===== config.mk =====
export PLATFORM = asap7
export DESIGN_NAME = booth_mult_arbiter
export DESIGN_NICKNAME = d
export VERILOG_FILES = /design/src/rtl/booth_pkg.sv /design/src/rtl/rr_pick.sv /design/src/rtl/booth_mult_arbiter.sv
export SDC_FILE = /design/constraint.sdc
export NUM_CORES = 1
export LEC_CHECK = 0
export ABC_CLOCK_PERIOD_IN_PS = 425
export BUFFER_PORTS_ARGS = -buffer_cell BUFx2_ASAP7_75t_R
export CORE_ASPECT_RATIO = 0.8
export CORE_MARGIN = 1.2
export CORE_UTILIZATION = 46
export CORNER = WC
export CTS_BUF_LIST = BUFx8_ASAP7_75t_R
export CTS_CLUSTER_DIAMETER = 15
export DETAILED_ROUTE_END_ITERATION = 16
export GPL_ROUTABILITY_DRIVEN = 0
export PLACE_DENSITY = 0.78
export SLEW_MARGIN = 10
export SYNTH_ARGS = -nofsm -noshare
export SYNTH_HDL_FRONTEND = slang
export SYNTH_SLANG_ARGS = --single-unit

===== constraint.sdc =====
# times in ps, capacitances in fF
create_clock -name clk -period 425 [get_ports clk]
set_input_delay 85 -clock clk [delete_from_list [all_inputs] [get_ports clk]]
set_output_delay 85 -clock clk [all_outputs]
set_load 2 [all_outputs]

===== src/rtl/booth_pkg.sv =====
// Shared types and helpers for the Booth multiplier arbiter.
package booth_pkg;

    localparam int unsigned DEFAULT_WIDTH = 16;

    // Arbiter FSM encoding.
    typedef enum logic [2:0] {
        ST_IDLE  = 3'd0,
        ST_CLR   = 3'd1,
        ST_START = 3'd2,
        ST_WAIT  = 3'd3,
        ST_RESP  = 3'd4
    } state_t;

    // Index width for n items; never less than one bit.
    function automatic int unsigned clog2_f(input int unsigned n);
        int unsigned r;
        r = 1;
        for (int unsigned i = 1; i < 32; i++) begin
            if ((32'd1 << i) < n) begin
                r = i + 1;
            end
        end
        return r;
    endfunction

endpackage


===== src/rtl/rr_pick.sv =====
// Combinational round-robin picker: searches upward from last_i+1 with wrap.
module rr_pick
    import booth_pkg::*;
#(
    parameter int unsigned NREQ = 4,
    parameter int unsigned IDXW = clog2_f(NREQ)
) (
    input  logic [NREQ-1:0] req_i,
    input  logic [IDXW-1:0] last_i,
    output logic [NREQ-1:0] gnt_c_o,
    output logic [IDXW-1:0] idx_c_o,
    output logic            any_c_o
);

    logic [IDXW-1:0] cand;

    // First requester found after the previous winner takes the grant.
    always_comb begin
        gnt_c_o = '0;
        idx_c_o = '0;
        any_c_o = 1'b0;
        cand    = '0;
        for (int unsigned k = 1; k <= NREQ; k++) begin
            cand = IDXW'((32'(last_i) + k) % NREQ);
            if (!any_c_o && req_i[cand]) begin
                any_c_o       = 1'b1;
                idx_c_o       = cand;
                gnt_c_o[cand] = 1'b1;
            end
        end
    end

endmodule


===== src/rtl/booth_mult_arbiter.sv =====
// Round-robin scheduler sharing one Booth multiplier core among NREQ clients.
module booth_mult_arbiter
    import booth_pkg::*;
#(
    parameter int unsigned NREQ    = 4,
    parameter int unsigned WIDTH   = DEFAULT_WIDTH,
    parameter int unsigned TIMEOUT = 64
) (
    input  logic                       clk,
    input  logic                       rst_n,
    input  logic [NREQ-1:0]            req_valid_i,
    output logic [NREQ-1:0]            req_ready_o,
    input  logic [NREQ*WIDTH-1:0]      req_a_i,
    input  logic [NREQ*WIDTH-1:0]      req_b_i,
    output logic [NREQ-1:0]            rsp_valid_o,
    input  logic [NREQ-1:0]            rsp_ready_i,
    output logic [2*WIDTH-1:0]         rsp_prod_o,
    output logic                       rsp_err_o,
    output logic                       mul_clr_o,
    output logic                       mul_start_o,
    output logic [WIDTH-1:0]           mul_a_o,
    output logic [WIDTH-1:0]           mul_b_o,
    input  logic                       mul_done_i,
    input  logic [2*WIDTH-1:0]         mul_prod_i,
    output logic                       busy_o,
    output logic [clog2_f(NREQ)-1:0]   grant_id_o
);

    localparam int unsigned IDXW = clog2_f(NREQ);
    localparam int unsigned WDW  = clog2_f(TIMEOUT);

    state_t             state_q, state_d;
    logic [IDXW-1:0]    last_q, last_d;
    logic [IDXW-1:0]    grant_q, grant_d;
    logic [WIDTH-1:0]   a_q, a_d, b_q, b_d;
    logic [2*WIDTH-1:0] prod_q, prod_d;
    logic               err_q, err_d;
    logic [WDW-1:0]     wd_q, wd_d;
    logic [NREQ-1:0]    rsp_valid_q, rsp_valid_d;
    logic               clr_q, clr_d;
    logic               start_q, start_d;
    logic               busy_q, busy_d;

    logic [NREQ-1:0]    pick_gnt;
    logic [IDXW-1:0]    pick_idx;
    logic               pick_any;
    logic [WIDTH-1:0]   sel_a, sel_b;

    rr_pick #(
        .NREQ (NREQ),
        .IDXW (IDXW)
    ) u_rr_pick (
        .req_i   (req_valid_i),
        .last_i  (last_q),
        .gnt_c_o (pick_gnt),
        .idx_c_o (pick_idx),
        .any_c_o (pick_any)
    );

    // Operand mux for the round-robin winner.
    always_comb begin
        sel_a = '0;
        sel_b = '0;
        for (int unsigned i = 0; i < NREQ; i++) begin
            if (pick_idx == IDXW'(i)) begin
                sel_a = req_a_i[i*WIDTH +: WIDTH];
                sel_b = req_b_i[i*WIDTH +: WIDTH];
            end
        end
    end

    // Next-state, datapath updates and registered-output next values.
    always_comb begin
        state_d     = state_q;
        last_d      = last_q;
        grant_d     = grant_q;
        a_d         = a_q;
        b_d         = b_q;
        prod_d      = prod_q;
        err_d       = err_q;
        wd_d        = wd_q;
        req_ready_o = '0;
        rsp_valid_d = '0;

        case (state_q)
            ST_IDLE: begin
                if (pick_any) begin
                    req_ready_o = pick_gnt;
                    grant_d     = pick_idx;
                    a_d         = sel_a;
                    b_d         = sel_b;
                    state_d     = ST_CLR;
                end
            end
            ST_CLR: begin
                state_d = ST_START;
            end
            ST_START: begin
                wd_d    = '0;
                state_d = ST_WAIT;
            end
            ST_WAIT: begin
                // A done in the expiry cycle still counts as success.
                if (mul_done_i) begin
                    prod_d  = mul_prod_i;
                    err_d   = 1'b0;
                    state_d = ST_RESP;
                end else if (wd_q == WDW'(TIMEOUT - 1)) begin
                    prod_d  = '0;
                    err_d   = 1'b1;
                    state_d = ST_RESP;
                end else begin
                    wd_d = wd_q + 1'b1;
                end
            end
            ST_RESP: begin
                if (rsp_ready_i[grant_q]) begin
                    last_d  = grant_q;
                    state_d = ST_IDLE;
                end
            end
            default: begin
                state_d = ST_IDLE;
            end
        endcase

        for (int unsigned i = 0; i < NREQ; i++) begin
            rsp_valid_d[i] = (state_d == ST_RESP) && (grant_d == IDXW'(i));
        end
        clr_d   = (state_d == ST_CLR);
        start_d = (state_d == ST_START);
        busy_d  = (state_d != ST_IDLE);
    end

    // State and datapath registers; reset aborts any transaction in flight.
    always_ff @(posedge clk or negedge rst_n) begin
        if (!rst_n) begin
            state_q     <= ST_IDLE;
            last_q      <= IDXW'(NREQ - 1);
            grant_q     <= '0;
            a_q         <= '0;
            b_q         <= '0;
            prod_q      <= '0;
            err_q       <= 1'b0;
            wd_q        <= '0;
            rsp_valid_q <= '0;
            clr_q       <= 1'b0;
            start_q     <= 1'b0;
            busy_q      <= 1'b0;
        end else begin
            state_q     <= state_d;
            last_q      <= last_d;
            grant_q     <= grant_d;
            a_q         <= a_d;
            b_q         <= b_d;
            prod_q      <= prod_d;
            err_q       <= err_d;
            wd_q        <= wd_d;
            rsp_valid_q <= rsp_valid_d;
            clr_q       <= clr_d;
            start_q     <= start_d;
            busy_q      <= busy_d;
        end
    end

    assign rsp_valid_o = rsp_valid_q;
    assign rsp_prod_o  = prod_q;
    assign rsp_err_o   = err_q;
    assign mul_clr_o   = clr_q;
    assign mul_start_o = start_q;
    assign mul_a_o     = a_q;
    assign mul_b_o     = b_q;
    assign busy_o      = busy_q;
    assign grant_id_o  = grant_q;

endmodule


==> results.yml, run 1 <==
logic_synthesis:
  synthArstFlopShare_pct: 100
  synth_commonest_cells: "AND3x1 (104), INVx1 (90), DFFASRHQNx1 (85), AO21x1 (72), BUFx2 (37)"
  syn_area_um2: 73.9
  avgSynthCellArea_um2: 0.140
  synthCells: 529
  ys_ff_latch: 85
  synth_top_area_share_pct: 43.6
  yosys.area.top_type: "DFFASRHQNx1"
  yosysSeqAreaShare_pct: 43.6
  yosysWarnings: 1
  synthMostInstantiatedCell: "AND3x1"
  ys.flop_type: "DFFASRHQNx1"
  ys_types: 28
  netlist_top_cells_area: "DFFASRHQNx1 (44%), AND3x1 (12%), OA31x2 (9.5%), AO21x1 (8.5%), AO221x1 (6.5%)"
finish:
  stdcell_count: 973
  nNetsFinal: 1057
  antenna_cells: 0
  drive_gt1_share_pct: 44.1
  syn_to_final_growth_pct: 40.6
  fillerInstances: 841
die:
  rows: 41
  initial_core_util_pct: 47.4
  die_area_um2: 228
  io_pins: 249
  coreArea_um2: 156
  die_h_um: 13.7
  die_x_um: 16.6
drt:
  vias_per_cell: 7.03
  drc_errors: 0
  m3_length_um: 1030
  wl_per_cell_um: 2.30
  drtAntennaViolNets: 0
  wl_m4_um: 266
  wirelength_um: 2240
  dr_total_vias: 6844
  detail_route.iter0.violations: 158
  wl_m2_um: 685
  dr.pass1.iters: 4
clock_network:
  cts_htree_levels: 3
  numCtsBuffers: 9
  cts_sinks: 85
  hold_buffers: 0
  cts_buffer_depth: 2
  clk_latency_ps: 77
  path_clk_slew_ps: 26
  cts_tree: "done"
  cts_root_buf: "BUFx8"
grt:
  gr-usage-all-layers_pct: 11.1
  grt_max_degree: 43
  grt.overflow.total: 0
  grt_pass1_wl_um: 3280
  grt_pass1_vias: 6566
placed_design:
  io_buffers: 248
  dp_hpwl_um: 1690
  dp_cells: 937
worst_setup_path:
  end_kind: "output port"
  arrival_ps: 397
  worst_r2r_endpoint: "mul_a_o[3]$_DFFE_PN0P_"
  cp-start-kind: "register"
  cp.required_ps: 340
  crit_type: "register to output port"
  crit_fanout: 4
  r2r_slack_ps: -38
  timing.rr.start: "last_q[0]$_DFFE_PN1P_"
  r2r_cells: 7
sta:
  fin_crit_ps: 482
  worst_hold_slack_ps: 33.1
  fmax_mhz: 2070
  final.setup.worst_slack_ps: -57.0
  worst_slew_pin_slew_ps: 188
  setup_viol: 39
  finalCritPeriodShare_pct: 113
  slew_headroom_pct: 41.1
  drv_slew: 0
  rsz0062_at_grt: "true"
  finalClockSkew_ps: 4.70
  hold_viol: 0
pwr:
  power_density_mw_per_mm2: 11100
  ir_worst_vdd_uv: 4820
  pwr-share-seq_pct: 27.0
  p_int_w: 0.000720
  switchingPower_w: 0.000432
  leakage_nw: 1050
  clkPwrFrac_pct: 12.2
  switching_share_pct: 37.5
  comb_power_share_pct: 60.9
status:
  status: "complete, but fails checks"
  violations: "negative setup slack"
worst_hold_path:
  min_path_type: "input port to asynchronous set/reset pin"
flow_run:
  cap_violations: 0
-- worst max-delay path, cell delays in order, from the launching register on --
cell         delay (ps)
DFFASRHQNx1         105
BUFx3                43
INVx2                10
AO22x1               38
AO32x1               54
AND2x2               39
BUFx6f               28
-- layout by cell type, fill, tap and decap left out, types with 2 or more instances in the layout --
cell and instances:
OR3x1 8, AO21x1 71, OR2x4 2, NAND2x1 6, AND2x2 9, NOR2x1 4
AO221x1 33, BUFx3 19, AO32x1 2, OAI21x1 7, AOI21x1 2, AOI211x1 2
BUFx2 262, AND3x1 103, OR2x2 2, DFFASRHQNx1 85, BUFx6f 18, INVx3 3
BUFx8 11, OA21x2 8, BUFx12f 4, OA31x2 32, INVx2 3, TIEHIx1 85
OA211x2 7, NAND2x2 3, INVx1 88
-- repair_timing --
action,CTS,global route
gates resized for setup,19,30
setup endpoints to repair,4,49
cloned,0,7
setup buffers,9,6
endpoints found under the hold margin,0,0
pin swaps,4,32
-- logic make-up after synthesis --
kind of cell | share of synthesized area (%)
buffers and inverters | 10.0
AO/OA/AOI/OAI | 29.1
AND/OR/NAND/NOR | 17.2
flip-flops | 43.6
other | 0.0592
-- stage by stage --
stage               worst slack (ps)  util (%)  instance area [µm²]  TNS, ps  total power, W
floorplan                      -24.7         -                 77.6     -296        0.000793
global placement                5.69      63.0                 98.2        0        0.000947
detailed placement             -1.57      63.0                 98.2    -3.94        0.000958
CTS                            -56.6      65.2                  102     -611         0.00111
global route                   -67.6      66.6                  104    -1385         0.00119
finish                         -57.0      66.6                  104    -1011         0.00115
-- power by group through the flow --
stage | registers (W) | logic, W | clock network (W)
6_report | 0.000311 | 0.000702 | 0.000140
3_5_place_dp | 0.000316 | 0.000642 | 0
4_1_cts | 0.000311 | 0.000661 | 0.000142
5_1_grt | 0.000315 | 0.000732 | 0.000148
2_1_floorplan | 0.000312 | 0.000480 | 0
3_3_place_gp | 0.000315 | 0.000632 | 0
-- how the worst max path moves through the flow --
stage | start | endpoint | slack (ps) | cells past startpoint
after floorplan | wd_q[0]$_DFFE_PN0P_ | wd_q[2]$_DFFE_PN0P_ | -25 | 6
after global routing | last_q[0]$_DFFE_PN1P_ | req_ready_o[0] | -68 | 6
after global placement | req_valid_i[3] | rsp_valid_o[3]$_DFF_PN0_ | 6 | 8
after detailed placement | req_valid_i[0] | mul_a_o[15]$_DFFE_PN0P_ | -2 | 6
final | last_q[0]$_DFFE_PN1P_ | req_ready_o[0] | -57 | 6
after CTS | last_q[0]$_DFFE_PN1P_ | req_ready_o[0] | -57 | 6
-- routing by layer --
| metal | global-route usage [%] | up-vias | part of all wire (%) |
|---|---|---|---|
| M7 | 0 | - | 0 |
| M3 | 22.2 | 619 | 46 |
| M4 | 3.45 | 220 | 12 |
| M6 | 0 | 4 | 0 |
| M5 | 7.50 | 4 | 11 |
| M2 | 21.8 | 3517 | 31 |
| M1 | - | 2480 | - |
-- registers in the layout, indices dropped and copies added (netlist names) --
| name | flops |
|---|---|
| rsp_prod_o | 32 |
| mul_a_o | 16 |
| mul_b_o | 16 |
| wd_q | 6 |
| rsp_valid_o | 4 |
| state_q | 3 |
| grant_id_o | 2 |
| last_q | 2 |
| busy_o | 1 |
| mul_clr_o | 1 |
| mul_start_o | 1 |
| rsp_err_o | 1 |
-- area by class of cell --
cell class | instances | area (µm²) | area share (%)
multi-input cells | 308 | 34.3 | 33.1
flip-flops and latches | 85 | 32.2 | 31.0
repair buffers | 306 | 24.9 | 23.9
inverters | 91 | 4.02 | 3.87
tie cells | 85 | 3.72 | 3.58
well taps | 82 | 2.39 | 2.30
clock buffers | 11 | 1.92 | 1.85
clock inverters | 5 | 0.408 | 0.393
Note: power is estimated with default switching activity, not from simulation.
==> run 2, diff against run 1 <==
--- a/config.mk
+++ b/config.mk
@@ -16,6 +16,7 @@
 export DETAILED_ROUTE_END_ITERATION = 16
 export GPL_ROUTABILITY_DRIVEN = 0
 export PLACE_DENSITY = 0.78
+export SKIP_LAST_GASP = 1
 export SLEW_MARGIN = 10
 export SYNTH_ARGS = -nofsm -noshare
 export SYNTH_HDL_FRONTEND = slang
==> run 2 against run 1 <==
Effect of this change: the run still ends with negative setup slack unresolved; via count is 0.53% higher; global-route usage is essentially flat; critical path depth did not move; clock-buffer cell count did not move; sequential power barely moved; wire length up 0.58%; critical path type unchanged; register-to-register slack lost 2 ps; sequential share of layout area about the same; combinational power increased by 0.6%; sequential cell count is the same.
==> results.yml, run 2 (synthesized netlist as in run 1, its figures left out) <==
drt:
  wl_m4_um: 284
  wl_m2_um: 677
  drc_errors: 0
  m3_length_um: 1030
  detail_route.iter0.violations: 175
  wl_per_cell_um: 2.31
  wirelength_um: 2250
  vias_per_cell: 7.06
  dr_total_vias: 6880
  drtAntennaViolNets: 0
  dr.pass1.iters: 4
clock_network:
  cts_buffer_depth: 2
  path_clk_slew_ps: 25
  cts_sinks: 85
  cts_root_buf: "BUFx8"
  clk_latency_ps: 77
  numCtsBuffers: 9
  hold_buffers: 0
  cts_htree_levels: 3
  cts_tree: "done"
flow_run:
  cap_violations: 0
sta:
  fin_crit_ps: 482
  slew_headroom_pct: 39.4
  setup_tns_ps: -1106
  setup_viol: 39
  rsz0062_at_grt: "true"
  finalClockSkew_ps: 4.77
  final.setup.worst_slack_ps: -57.2
  drv_slew: 0
  worst_slew_pin_slew_ps: 194
  hold_viol: 0
  fmax_mhz: 2070
  finalCritPeriodShare_pct: 113
die:
  coreArea_um2: 156
  die_x_um: 16.6
  initial_core_util_pct: 47.4
  die_h_um: 13.7
  die_area_um2: 228
  rows: 41
  io_pins: 249
grt:
  gr-usage-all-layers_pct: 11.1
  grt.overflow.total: 0
  grt_pass1_wl_um: 3280
  grt_max_degree: 43
  grt_pass1_vias: 6559
worst_setup_path:
  cp.required_ps: 340
  end_kind: "output port"
  crit_type: "register to output port"
  cp-start-kind: "register"
  r2r_cells: 7
  arrival_ps: 397
  crit_fanout: 4
finish:
  layout_commonest_cell: "BUFx2"
  largest_reg_flops: 32
  finalInstanceArea_um2: 104
  drive_gt1_share_pct: 44.2
  syn_to_final_growth_pct: 40.8
  most-common-layout-cells: "BUFx2 (265), AND3x1 (103), INVx1 (88)"
  final_util_pct: 66.7
  antenna_cells: 0
  nNetsFinal: 1058
placed_design:
  dp_hpwl_um: 1690
  io_buffers: 248
  placed_area_um2: 98.2
status:
  violations: "negative setup slack"
  status: "complete, but fails checks"
pwr:
  ir_worst_vdd_uv: 4950
  power_density_mw_per_mm2: 11100
  leakage_nw: 1050
worst_hold_path:
  min_path_type: "input port to asynchronous set/reset pin"
run 2: cell type report:
class	count	area (µm²)
clock buffer	11	1.92
clock inverter	5	0.408
fill	833	52.0
inverter	91	4.02
multi-input combinational	308	34.3
sequential	85	32.2
tap	82	2.39
tie	85	3.72
timing repair buffer	307	25.0
run 2: path summary, 6_finish.rpt:
| kind | slack [ps] | to | from |
|---|---|---|---|
| hold reg to reg | 84 | wd_q[4]$_DFFE_PN0P_ | wd_q[4]$_DFFE_PN0P_ |
| setup / recovery | -57 | req_ready_o[0] | last_q[0]$_DFFE_PN1P_ |
| setup reg to reg | -40 | mul_a_o[3]$_DFFE_PN0P_ | last_q[0]$_DFFE_PN1P_ |
| min in group clk | 54 | rsp_prod_o[12]$_DFFE_PN0P_ | mul_prod_i[12] |
| hold / removal | 34 | mul_b_o[5]$_DFFE_PN0P_ | rst_n |
| max in group asynchronous | 255 | mul_a_o[4]$_DFFE_PN0P_ | rst_n |
run 2: critical path, cell delays in order (launching register included):
cell and delay (ps):
DFFASRHQNx1 105, BUFx3 43, INVx2 10, AO22x1 37
AO32x1 55, AND2x2 40, BUFx6f 28
run 2: stage by stage:
step                      worst slack (ps)  hold WS [ps]  cells  power (W)
after floorplan                      -24.7          42.2    613   0.000793
after global placement                5.69          83.6    937   0.000947
after detailed placement             -1.57          84.6    937   0.000958
after CTS                            -56.6          37.7    962    0.00111
after global routing                 -67.6          35.1    974    0.00120
final                                -57.2          33.6    974    0.00116
run 2: what timing repair did:
item	4_1_cts	5_1_grt
resized for setup	13	38
setup buffers	9	6
pin swaps	4	36
gates cloned	0	8
setup endpoints to repair	4	49
run 2: metal layers:
metal / GRT usage [%] / share of wire (%) / up-vias
M1: - / - / 2482
M2: 21.8 / 30 / 3527
M3: 22.1 / 46 / 643
M4: 3.45 / 13 / 220
M5: 7.50 / 11 / 4
M6: 0 / 0 / 4
M7: 0 / 0 / -
run 2: report_power, final:
part / switching [W] / total, W / internal (W)
Clock: 0.0000670 / 0.000140 / 0.0000730
Combinational: 0.000339 / 0.000706 / 0.000366
Sequential: 0.0000277 / 0.000311 / 0.000284
Total: 0.000434 / 0.00116 / 0.000722
